==> src/rtl/muldiv_unit.sv <==
// muldiv_unit: iterative radix-2 multiply/divide engine owning HI/LO, with pipeline stall request
module muldiv_unit #(
  parameter int WIDTH = 32,
  parameter int CNT_W = 6
) (
  input  logic             clk,
  input  logic             rst,
  input  logic             start,
  input  logic [2:0]       op,
  input  logic [WIDTH-1:0] A,
  input  logic [WIDTH-1:0] B,
  input  logic             rd_hilo,
  input  logic             cancel,
  output logic             busy,
  output logic             stall_req,
  output logic [WIDTH-1:0] hi,
  output logic [WIDTH-1:0] lo
);
  typedef enum logic [1:0] {IDLE, RUN, FIX} state_t;
  state_t             r_state;
  logic [CNT_W-1:0]   r_cnt;
  logic [WIDTH-1:0]   r_b;
  logic [2*WIDTH-1:0] r_acc;
  logic               r_div, r_neg_q, r_neg_r;
  logic               w_sgn;
  logic [WIDTH-1:0]   w_a_mag, w_b_mag;
  logic [WIDTH:0]     w_sum, w_rem_sh;
  logic [WIDTH-1:0]   w_rem_sub;
  logic               w_ge;
  logic [2*WIDTH-1:0] w_mul_nxt, w_div_nxt, w_prod;
  logic [WIDTH-1:0]   w_q, w_r;
  assign w_sgn     = ~op[0];
  assign w_a_mag   = (w_sgn & A[WIDTH-1]) ? -A : A;
  assign w_b_mag   = (w_sgn & B[WIDTH-1]) ? -B : B;
  // r_acc low half holds the multiplier/dividend, consumed one bit per step
  assign w_sum     = {1'b0, r_acc[2*WIDTH-1:WIDTH]} + (r_acc[0] ? {1'b0, r_b} : '0);
  assign w_mul_nxt = {w_sum, r_acc[WIDTH-1:1]};
  assign w_rem_sh  = {r_acc[2*WIDTH-1:WIDTH], r_acc[WIDTH-1]};
  assign w_ge      = w_rem_sh >= {1'b0, r_b};
  assign w_rem_sub = w_rem_sh[WIDTH-1:0] - r_b;
  assign w_div_nxt = {w_ge ? w_rem_sub : w_rem_sh[WIDTH-1:0], r_acc[WIDTH-2:0], w_ge};
  assign w_prod    = r_neg_q ? -r_acc : r_acc;
  assign w_q       = r_neg_q ? -r_acc[WIDTH-1:0] : r_acc[WIDTH-1:0];
  assign w_r       = r_neg_r ? -r_acc[2*WIDTH-1:WIDTH] : r_acc[2*WIDTH-1:WIDTH];
  assign stall_req = busy & (start | rd_hilo) | (r_state == FIX & rd_hilo);
  always_ff @(posedge clk) begin
    if (rst) begin
      r_state <= IDLE;
      r_cnt   <= '0;
      r_b     <= '0;
      r_acc   <= '0;
      r_div   <= 1'b0;
      r_neg_q <= 1'b0;
      r_neg_r <= 1'b0;
      busy    <= 1'b0;
      hi      <= '0;
      lo      <= '0;
    end else if (r_state == IDLE) begin
      if (start & ~cancel) begin
        if (op == 3'b100) hi <= A;
        if (op == 3'b101) lo <= A;
        if (~op[2]) begin
          r_state <= RUN;
          busy    <= 1'b1;
          r_cnt   <= CNT_W'(WIDTH-1);
          r_acc   <= {{WIDTH{1'b0}}, w_a_mag};
          r_b     <= w_b_mag;
          r_div   <= op[1];
          // a zero divisor leaves the all-ones quotient unsigned
          r_neg_q <= w_sgn & (A[WIDTH-1] ^ B[WIDTH-1]) & (|B);
          r_neg_r <= w_sgn & A[WIDTH-1];
        end
      end
    end else if (cancel) begin
      r_state <= IDLE;
      busy    <= 1'b0;
    end else if (r_state == RUN) begin
      r_acc <= r_div ? w_div_nxt : w_mul_nxt;
      r_cnt <= r_cnt - CNT_W'(1);
      if (r_cnt == '0) r_state <= FIX;
    end else begin
      r_state <= IDLE;
      busy    <= 1'b0;
      hi      <= r_div ? w_r : w_prod[2*WIDTH-1:WIDTH];
      lo      <= r_div ? w_q : w_prod[WIDTH-1:0];
    end
  end
endmodule

==> config.mk <==
export PLATFORM = asap7
export DESIGN_NAME = muldiv_unit
export DESIGN_NICKNAME = d
export VERILOG_FILES = /design/src/rtl/muldiv_unit.sv
export SDC_FILE = /design/constraint.sdc
export NUM_CORES = 1
export LEC_CHECK = 0
export ABC_AREA = 1
export CAP_MARGIN = 20
export CORE_ASPECT_RATIO = 1.2
export CORE_UTILIZATION = 30
export CORNER = TC
export DETAILED_ROUTE_END_ITERATION = 10
export DONT_BUFFER_PORTS = 1
export PLACE_DENSITY = 0.45
export SLEW_MARGIN = 20
export SYNTH_ARGS = -nofsm -noshare
export SYNTH_HDL_FRONTEND = slang
export SYNTH_SLANG_ARGS = --single-unit
export TNS_END_PERCENT = 50
==> constraint.sdc <==
# times in ps, capacitances in fF
create_clock -name clk -period 640 [get_ports clk]
set_clock_uncertainty 10 [all_clocks]
set_input_delay 64 -clock clk [delete_from_list [all_inputs] [get_ports clk]]
set_output_delay 64 -clock clk [all_outputs]
set_load 0.5 [all_outputs]
Yosys cells after proc, flatten, opt, wreduce, memory -nomap -nowiden
Cells that the tools add are included.
- bits in registers: 172
- input port bits: 72
- ROM bits: 0
- memories kept: 0
- word-level logic and storage cells: 95
- output and inout bits: 66
- RAM bits: 0
- latch bits: 0
- magnitude comparators: 1
- equal/unequal tests: 12
- shifts and indexed selects: 0
- $add $sub $neg: 8
- bitwise operators: 13
- divide/modulo/power cells: 0
- reductions and logical operators: 10
- multiply operators: 0
- multiplexer cells: 41
- operators with widths (operator ; number):
    two-way mux 32 bit ; 18
    two-way mux 64 bit ; 7
    negation 32 bit ; 4
    negation 64 bit ; 1
    adder 32 x 32 -> 33 bit ; 1
    >= comparator 33 x 32 -> 1 bit ; 1
    OR reduction 32 bit ; 1
    subtractor 32 bit ; 1
    two-way mux 6 bit ; 5
    two-way mux 2 bit ; 6
    AND reduction 4 bit ; 3
    AND reduction 3 bit ; 3
    != test 2 x 1 -> 1 bit (second input constant) ; 4
    bitwise AND 1 bit ; 7
    == test 3 bit (second input constant) ; 2
    logical NOT 6 bit ; 1
    subtractor 6 x 1 -> 6 bit (second input constant) ; 1
    two-way mux 1 bit ; 5
    != test 2 bit (second input constant) ; 2
    != test 4 x 3 -> 1 bit (second input constant) ; 1
    != test 3 bit (second input constant) ; 1
    inverter 1 bit ; 3
    == test 2 x 1 -> 1 bit (second input constant) ; 1
    == test 2 bit (second input constant) ; 1
    other kinds (4) ; 5

Depth between registers and ports, before layout
Gate-level depths: netlist (run 1).
- word-level depth: 6
- mapped depth: 17
- depth with buffers taken out: 16

Worst setup path after synthesis (run 1)
Ideal clock, no wire load.
- kind: flip-flop to flip-flop
- start: reg r_acc[0]
- end: reg r_acc[49]
- slack: 208.3 ps
- required time: 608.5 ps
- library setup time: 21.5 ps
- stages on the path, launching flop included: 16
- period minus slack after synthesis: 431.7 ps
- buffers on the path: 2
- data arrival time: 400.2 ps
- path through: DFFHQNx1 -> BUFx6f -> BUFx4f -> NOR2x1 -> INVx1 -> FAx1 -> AOI211x1 -> NOR2x1 -> AOI21x1 -> OAI21x1 -> NAND2x1 -> OAI21x1 -> OAI21x1 -> NOR2x1 -> OAI21x1 -> AOI21x1
- word-level cells in the longest chain between the ends: 6
- ends and longest elaborated chain (element ; RTL line ; text):
    from (decl) ; 23 ; logic [2*WIDTH-1:0] r_acc;
    from (signal assigned) ; 66 ; r_acc <= {{WIDTH{1'b0}}, w_a_mag};
    from (signal assigned) ; 78 ; r_acc <= r_div ? w_div_nxt : w_mul_nxt;
    two-way mux 32 bit ; 36 ; assign w_sum = {1'b0, r_acc[2*WIDTH-1:WIDTH]} + (r_acc[0] ? {1'b0, r_b} : '0);
    adder 32 x 32 -> 33 bit ; 36 ;
    two-way mux 64 bit ; 78 ;
    two-way mux 64 bit ; 77 ; end else if (r_state == RUN) begin
    two-way mux 64 bit ; 74 ; end else if (cancel) begin
    two-way mux 64 bit ; 58 ; end else if (r_state == IDLE) begin
No other way between the ends. The select of a mux whose other input is x is not followed.
A chain may end at the register's enable or synchronous reset.

Worst setup path in the final report (run 1)
- start: reg r_acc[0]
- end: reg r_acc[53]
Same word-level chain as after synthesis.

==> metrics.yaml, run 1 <==
synth:
  synth-seq-cells: 172
  synth_compound_area_frac: 0.347
  synthArstFlopShare: 0
  synth_nets: 2974
  synth_warnings: 1
  synth_comb_area_leader: "compound AO/OA/AOI/OAI gates"
  syn_inst: 2900
  ys_seq_area_frac: 0.164
  yosysUniqueCellTypes: 41
  synthXorXnorAreaFrac: 0.0698
  syn-mean-instance-area_um2: 0.106
  syn_area_um2: 306
  synth_ff_type: "DFFHQNx1"
  synth-simple-area-share: 0.314
  synth_fa_ha_area_frac: 0.00219
cells_and_area:
  antenna_cells: 0
  final_nets: 2933
  final_cell_mix: "394 x INVx1, 353 x NAND2x1, 300 x AOI21x1"
  final_util: 0.316
  drive_above_1_share: 0.205
  final_area_um2: 320
  final_common_cell: "INVx1"
  area_growth_pct: 4.64
  fin_cells: 3195
worst_hold_path:
  hold_start: "B[16]"
  min_path_cells: 2
  hold_path_class: "input port to flip-flop"
  hold-path-endpoint: "r_b[16]$_SDFFE_PP0P_"
placement:
  place_ws_ps: 133
  dp_hpwl_mm: 7.96
  dp_cells: 3082
  io_buffer_count: 0
  gp_congestion: 0.639
  postPlaceCellArea_um2: 305
power_and_ir_drop:
  pwr_density_cell_nw_per_um2: 3700
  finalPower_mw: 1.18
  vdd_ir_drop_max_mv: 2.33
  leakagePower_nw: 305
floorplanning:
  rows: 129
  die_h_um: 37.0
  dieArea_um2: 1150
  ioPinCount: 138
  die_width_um: 31.2
  core_um2: 1010
  start_util: 0.302
worst_setup_path:
  critPathTopFamily: "simple AND/OR/NAND/NOR gates"
  crit_path_max_fanout: 25
  required_ps: 695
  path_buf_inv: 2
  cp_cell_sequence: "INVx2 -> AO21x1 -> NAND2x1 -> INVx1 -> NAND2x1 -> NOR2x1 -> NAND2x1 -> AOI21x1 -> OR3x1 -> AOI21x1 -> OAI21x1 -> AOI21x1"
  ff2ff_path_depth: 12
  crit_arrival_ps: 576
  cp.depth: 12
  cpPeakStageDelay_ps: 115
  path_class: "flip-flop to flip-flop"
  worstSetupStartpointType: "flip-flop"
  r2r_slack_ps: 119
  reg2reg_from: "r_acc[0]$_SDFFE_PP0P_"
  reg2reg_to: "r_acc[53]$_SDFFE_PP0P_"
  critical-path-slowest-cell: "DFFHQNx2"
  critPathCaptureType: "flip-flop"
sta:
  min_period_ps: 521
  period_share: 0.814
  max_freq_mhz: 1920
  tightestPinTransition_ps: 271
  final.setup.tns_ps: 0
  rsz0062_at_grt: "no"
  slew_viol_final: 0
  final-hold-violation-count: 0
  setup_viol: 0
  hold_ws_ps: 2.87
  setup_slack_ps: 119
  slew_headroom: 0.153
cts:
  htree_num_levels: 4
  cts_root_buf: "BUFx8"
  clockBufferDepth: 2
  clkTransAtPathRegs_ps: 18
  cts_tree: "done"
  clock_sinks: 172
  numCtsBuffers: 17
  cts_setup_buffers: 0
  clk_latency_ps: 88
global_route:
  grt_pass1_wl_mm: 14.4
  first_global_vias: 21976
  grt-ovfl-total: 0
  grt_max_degree: 101
  grt_use_total: 0.105
routing:
  postRouteWirelength_mm: 10.2
  via_count: 24448
  ant_nets: 0
  vias_per_cell: 7.65
  routedWlPerCell_um: 3.20
  drc: 0
  drtIter0Drc: 336
  dr.pass1.iters: 4
run:
  maxCapViolations: 0
status:
  status: "completed"
-- report_power, final --
| group | switching, mW | internal, mW |
|---|---|---|
| clock | 0.184 | 0.227 |
| sequential | 0.0248 | 0.343 |
| combinational | 0.252 | 0.153 |
-- cells by family (layout without fill, tap and decap cells) --
logic type / Yosys count / in the layout
DFF: 172 / 172
xor gates and xnor gates: 133 / 133
buffers and inverters: 577 / 549
and+or+nand+nor: 1044 / 1044
AOI/OAI and AO/OA: 970 / 970
adders and majority gates: 4 / 4
-- worst max path at each step --
stage                          startpoint                     end
floorplan           r_acc[0]$_SDFFE_PP0P_  r_acc[49]$_SDFFE_PP0P_
global placement    r_acc[0]$_SDFFE_PP0P_  r_acc[61]$_SDFFE_PP0P_
detailed placement  r_acc[0]$_SDFFE_PP0P_     hi[20]$_SDFFE_PP0P_
CTS                 r_acc[0]$_SDFFE_PP0P_  r_acc[53]$_SDFFE_PP0P_
global route        r_acc[0]$_SDFFE_PP0P_  r_acc[61]$_SDFFE_PP0P_
finish              r_acc[0]$_SDFFE_PP0P_  r_acc[53]$_SDFFE_PP0P_
-- worst register-to-register path, stage by stage, from the launching register on --
cell and delay [ps]:
DFFHQNx2 115, INVx2 74, AO21x1 58, NAND2x1 39, INVx1 27, NAND2x1 24, NOR2x1 26, NAND2x1 24
AOI21x1 22, OR3x1 36, AOI21x1 15, OAI21x1 15, AOI21x1 18
-- layout make-up --
| type | count | area [um^2] |
|---|---|---|
| well taps | 323 | 9.42 |
| inverters | 413 | 18.4 |
| repair buffers | 104 | 9.23 |
| fillers | 5096 | 693 |
| multi-input cells | 2151 | 224 |
| clock inverters | 13 | 2.62 |
| clock buffers | 19 | 6.18 |
| flip-flops and latches | 172 | 50.2 |
-- routing by layer --
| layer | wire [um] | global-route usage | vias to the layer above |
|---|---|---|---|
| M1 | - | - | 9374 |
| M2 | 3830 | 0.222 | 13741 |
| M3 | 5410 | 0.236 | 1145 |
| M4 | 652 | 0.0229 | 186 |
| M5 | 345 | 0.0237 | 2 |
| M6 | 0 | 0 | 0 |
| M7 | 0 | 0 | - |
-- registers in the layout, indices dropped and copies added (netlist names) --
signal and count:
hi 32, r_neg_r 1, lo 32, r_acc 64, busy 1, r_b 32
r_state 2, r_neg_q 1, r_div 1, r_cnt 6
-- cell usage after synthesis (all sizes together), types with 5 or more instances --
master  count  area, um^2
NOR2      305        27.1
OA21      134        13.7
AND3      108        9.45
NOR3       12        1.92
DFFHQN    172        50.2
OR3        59        5.16
XOR2       99        15.9
XNOR2      34        5.48
AOI21     300        35.0
OAI22       5       0.729
NAND3      24        3.85
AND2      115        10.1
OR2        10       0.875
OR4        17        1.74
BUF       164        13.4
OA211      13        1.52
AO21      261        22.8
NAND2     370        33.4
AOI211     20        3.50
AND4       21        2.16
INV       413        18.3
OAI21     219        25.5
AOI221     12        2.45
-- what timing repair did --
item	4_1_cts	5_1_grt
hold buffers	75	3
endpoints found under the setup margin	0	0
endpoints found under the hold margin	130	7
Note: power is estimated with default switching activity, not from simulation.
==> inputs of run 2 (changes only) <==
--- a/config.mk
+++ b/config.mk
@@ -5,7 +5,7 @@
 export SDC_FILE = /design/constraint.sdc
 export NUM_CORES = 1
 export LEC_CHECK = 0
-export ABC_AREA = 1
+export ABC_AREA = 0
 export CAP_MARGIN = 20
 export CORE_ASPECT_RATIO = 1.2
 export CORE_UTILIZATION = 30
==> constraint.sdc (replaced) <==
# times in ps, capacitances in fF
create_clock -name clk -period 506 [get_ports clk]
set_clock_uncertainty 10 [all_clocks]
set_input_delay 50.6 -clock clk [delete_from_list [all_inputs] [get_ports clk]]
set_output_delay 50.6 -clock clk [all_outputs]
set_load 0.5 [all_outputs]
==> metrics.yaml, run 2 <==
worst_hold_path:
  hold_start: "A[9]"  # was B[16]
  hold_path_class: "input port to flip-flop"  # unchanged
worst_setup_path:
  critPathCaptureType: "flip-flop"  # unchanged
  cpPeakStageDelay_ps: 80  # was 115 ps
  worstSetupStartpointType: "flip-flop"  # unchanged
  reg2reg_from: "r_acc[0]$_SDFFE_PP0P_"  # unchanged
  crit_arrival_ps: 583  # was 576 ps
  crit_top_cell: "OA211x2"
  required_ps: 571  # was 695 ps
  path_class: "flip-flop to flip-flop"  # unchanged
  cp_cell_sequence: "BUFx3 -> BUFx16f -> OR5x1 -> AO33x2 -> OA33x2 -> OA211x2 -> OA222x2 -> OA21x2 -> XNOR2x2 -> AO21x1 -> OR3x1 -> OA211x2"  # was INVx2 -> AO21x1 -> NAND2x1 -> INVx1 -> NAND2x1 -> NOR2x1 -> NAND2x1 -> AOI21x1 -> OR3x1 -> AOI21x1 -> OAI21x1 -> AOI21x1
  timing.critical_path.from: "r_acc[0]$_SDFFE_PP0P_"  # unchanged
  critical-path-slowest-cell: "DFFHQNx3"  # was DFFHQNx2
  crit_path_max_fanout: 20  # was 25
cts:
  numCtsBuffers: 17  # unchanged
  clock_sinks: 172  # unchanged
  htree_num_levels: 4  # unchanged
  cts_tree: "done"  # unchanged
  clk_latency_ps: 87  # was 88 ps
  clkTransAtPathRegs_ps: 17  # was 18 ps
  clockBufferDepth: 2  # unchanged
  cts_root_buf: "BUFx8"  # unchanged
synth:
  synthTopCellsByCount: "242 x AO21x1, 213 x XNOR2x2, 190 x BUFx2, 172 x DFFHQNx1, 159 x INVx1"  # was 400 x INVx1, 353 x NAND2x1, 300 x AOI21x1, 297 x NOR2x1, 261 x AO21x1
  synth-simple-area-share: 0.244  # was 0.314
  synth_area_leader_cell: "DFFHQNx1"  # unchanged
  synth_ff_type: "DFFHQNx1"  # unchanged
  synthXorXnorAreaFrac: 0.160  # was 0.0698
  yosysUniqueCellTypes: 39  # was 41
  synth_comb_area_leader: "compound AO/OA/AOI/OAI gates"  # unchanged
  syn_area_um2: 258  # was 306 um^2
  synth_warnings: 1  # unchanged
  synth_nets: 2279  # was 2974
  synth_top_cell_area_share: 0.194  # was 0.164
  syn-mean-instance-area_um2: 0.117  # was 0.106 um^2
  synth_fa_ha_area_frac: 0.0189  # was 0.00219
  synthArstFlopShare: 0  # unchanged
  synth.most_common_cell: "AO21x1"  # was INVx1
  syn_inst: 2205  # was 2900
  synth.top_cells.by_area: "DFFHQNx1 19%, XNOR2x2 13%, AO21x1 8.2%"  # was DFFHQNx1 16%, AOI21x1 11%, NAND2x1 10%
  synth_compound_area_frac: 0.302  # was 0.347
  ys_seq_area_frac: 0.194  # was 0.164
  synth-seq-cells: 172  # unchanged
floorplanning:
  core_um2: 852  # was 1010 um^2
  die_h_um: 34.1  # was 37.0 um
  rows: 118  # was 129
  dieArea_um2: 981  # was 1150 um^2
  ioPinCount: 138  # unchanged
  start_util: 0.303  # was 0.302
  die_width_um: 28.8  # was 31.2 um
cells_and_area:
  fillers: 4105  # was 5096
  final_area_um2: 285  # was 320 um^2
  antenna_cells: 0  # unchanged
  final_common_cell: "AO21x1"  # was INVx1
  largest_reg_flops: 64  # unchanged
  regMostFlops: "r_acc"  # unchanged
  drive_above_1_share: 0.484  # was 0.205
  final_cell_mix: "239 x AO21x1, 213 x XNOR2x2, 168 x DFFHQNx1"  # was 394 x INVx1, 353 x NAND2x1, 300 x AOI21x1
  final_nets: 2370  # was 2933
  area_growth_pct: 10.4  # was 4.64%
power_and_ir_drop:
  vdd_ir_drop_max_mv: 3.19  # was 2.33 mV
  leakagePower_nw: 306  # was 305 nW
  pwr_density_cell_nw_per_um2: 4900  # was 3700 nW/um^2
sta:
  slew_headroom: 0.289  # was 0.153
  tightestPinTransition_ps: 227  # was 271 ps
  max_freq_mhz: 1930  # was 1920 MHz
  setup_slack_ps: -12.2  # was 119 ps
  rsz0062_at_grt: "yes"  # was no
  final.setup.tns_ps: -12.2  # was 0 ps
  setup_viol: 2  # was 0
  min_period_ps: 518  # was 521 ps
  slew_viol_final: 0  # unchanged
  final-hold-violation-count: 0  # unchanged
  period_share: 1.02  # was 0.814
routing:
  via_count: 21556  # was 24.4k
  postRouteWirelength_mm: 8.63  # was 10.2 mm
  drc: 0  # unchanged
  drtIter0Drc: 502  # was 336
  routedWlPerCell_um: 3.31  # was 3.20 um
  dr.pass1.iters: 5  # was 4
  ant_nets: 0  # unchanged
  vias_per_cell: 8.28  # was 7.65
placement:
  io_buffer_count: 0  # unchanged
  postPlaceCellArea_um2: 269  # was 305 um^2
  dp_hpwl_mm: 6.36  # was 7.96 mm
  gp_congestion: 0.592  # was 0.639
status:
  violations: "negative setup slack"
  status: "finished, violations left"  # was completed
global_route:
  grt_use_total: 0.102  # was 0.105
  first_global_vias: 18838  # was 22.0k
  grt_pass1_wl_mm: 12.0  # was 14.4 mm
  grt_max_degree: 85  # was 101
  grt-ovfl-total: 0  # unchanged
run:
  maxCapViolations: 0  # unchanged
==> run 2: changes by cell type after synthesis, moves of 25 or more <==
cell | before | now
OA211x2 | 13 | 157
INVx1 | 400 | 159
AOI21x1 | 300 | 39
OAI21x1 | 219 | 15
AND3x1 | 108 | 83
OR2x2 | 10 | 67
XOR2x2 | 99 | 45
NAND2x1 | 353 | 124
BUFx2 | 126 | 190
MAJx2 | 2 | 34
NOR2x1 | 297 | 82
AND4x1 | 20 | 47
XNOR2x2 | 32 | 213
==> run 2: path summary, 6_finish.rpt <==
check	end	slack, ps	cells after the start
setup / recovery	r_acc[53]$_SDFFE_PP0P_	-12	12
hold / removal	r_acc[9]$_SDFFE_PP0P_	4	3
setup reg to reg	r_acc[53]$_SDFFE_PP0P_	-12	12
hold reg to reg	lo[0]$_SDFFE_PP0P_	48	1
==> run 2: report_power, final <==
group          internal [mW]  leakage (nW)  switching (mW)  total (mW)
sequential             0.429          38.3          0.0165       0.445
combinational          0.222           256           0.215       0.438
clock                  0.307          12.4           0.205       0.513
total                  0.958           306           0.437        1.40
==> run 2: worst max-delay path: cells and delay by family (launching register included) <==
kind,cells,cell delay [ps]
simple gates,2,82
compound gates,7,241
buf+inv,2,52
xor+xnor,1,30
flops,1,80
==> run 2: per-layer routing <==
| metal | track usage | vias up | wire length, um |
|---|---|---|---|
| M7 | 0 | - | 0 |
| M6 | 0 | 0 | 0 |
| M5 | 0.0180 | 0 | 164 |
| M4 | 0.0219 | 102 | 599 |
| M3 | 0.224 | 1159 | 4520 |
| M2 | 0.225 | 12322 | 3340 |
| M1 | - | 7973 | - |
==> run 2: per-stage QoR <==
stage | hold WS (ps) | worst slack, ps | utilization | total power [mW] | cells
6_report | 4.02 | -12.2 | 0.334 | 1.40 | 2604
5_1_grt | 0.238 | -21.6 | 0.334 | 1.43 | 2604
4_1_cts | 0.0872 | -8.98 | 0.332 | 1.40 | 2594
3_5_place_dp | 44.2 | -45.4 | 0.315 | 0.872 | 2483
3_3_place_gp | 43.8 | -46.0 | 0.315 | 0.870 | 2483
2_1_floorplan | 46.4 | -60.2 | - | 0.812 | 2205
==> run 2: final cells by class <==
cell class,instances,area (um^2),share of cell area
multi-input combinational,1684,187,0.657
sequential,172,50.2,0.176
timing repair buffer,262,23.4,0.0821
tap,296,8.63,0.0303
inverter,159,6.98,0.0245
clock buffer,22,6.94,0.0244
clock inverter,9,1.46,0.00512
==> run 2: logic make-up (layout without fill, tap and decap cells) <==
family | after synthesis | count (layout)
compound gates | 706 | 706
buf+inv | 349 | 452
xor+xnor | 258 | 258
flops | 172 | 172
simple gates | 684 | 684
fa+ha+maj | 36 | 36
==> run 2: what timing repair did <==
action	CTS	global route
hold endpoints to repair	94	0
pin swaps	0	2
hold buffers	80	0
setup endpoints to repair	2	11
setup buffers	0	8
cloned	0	2
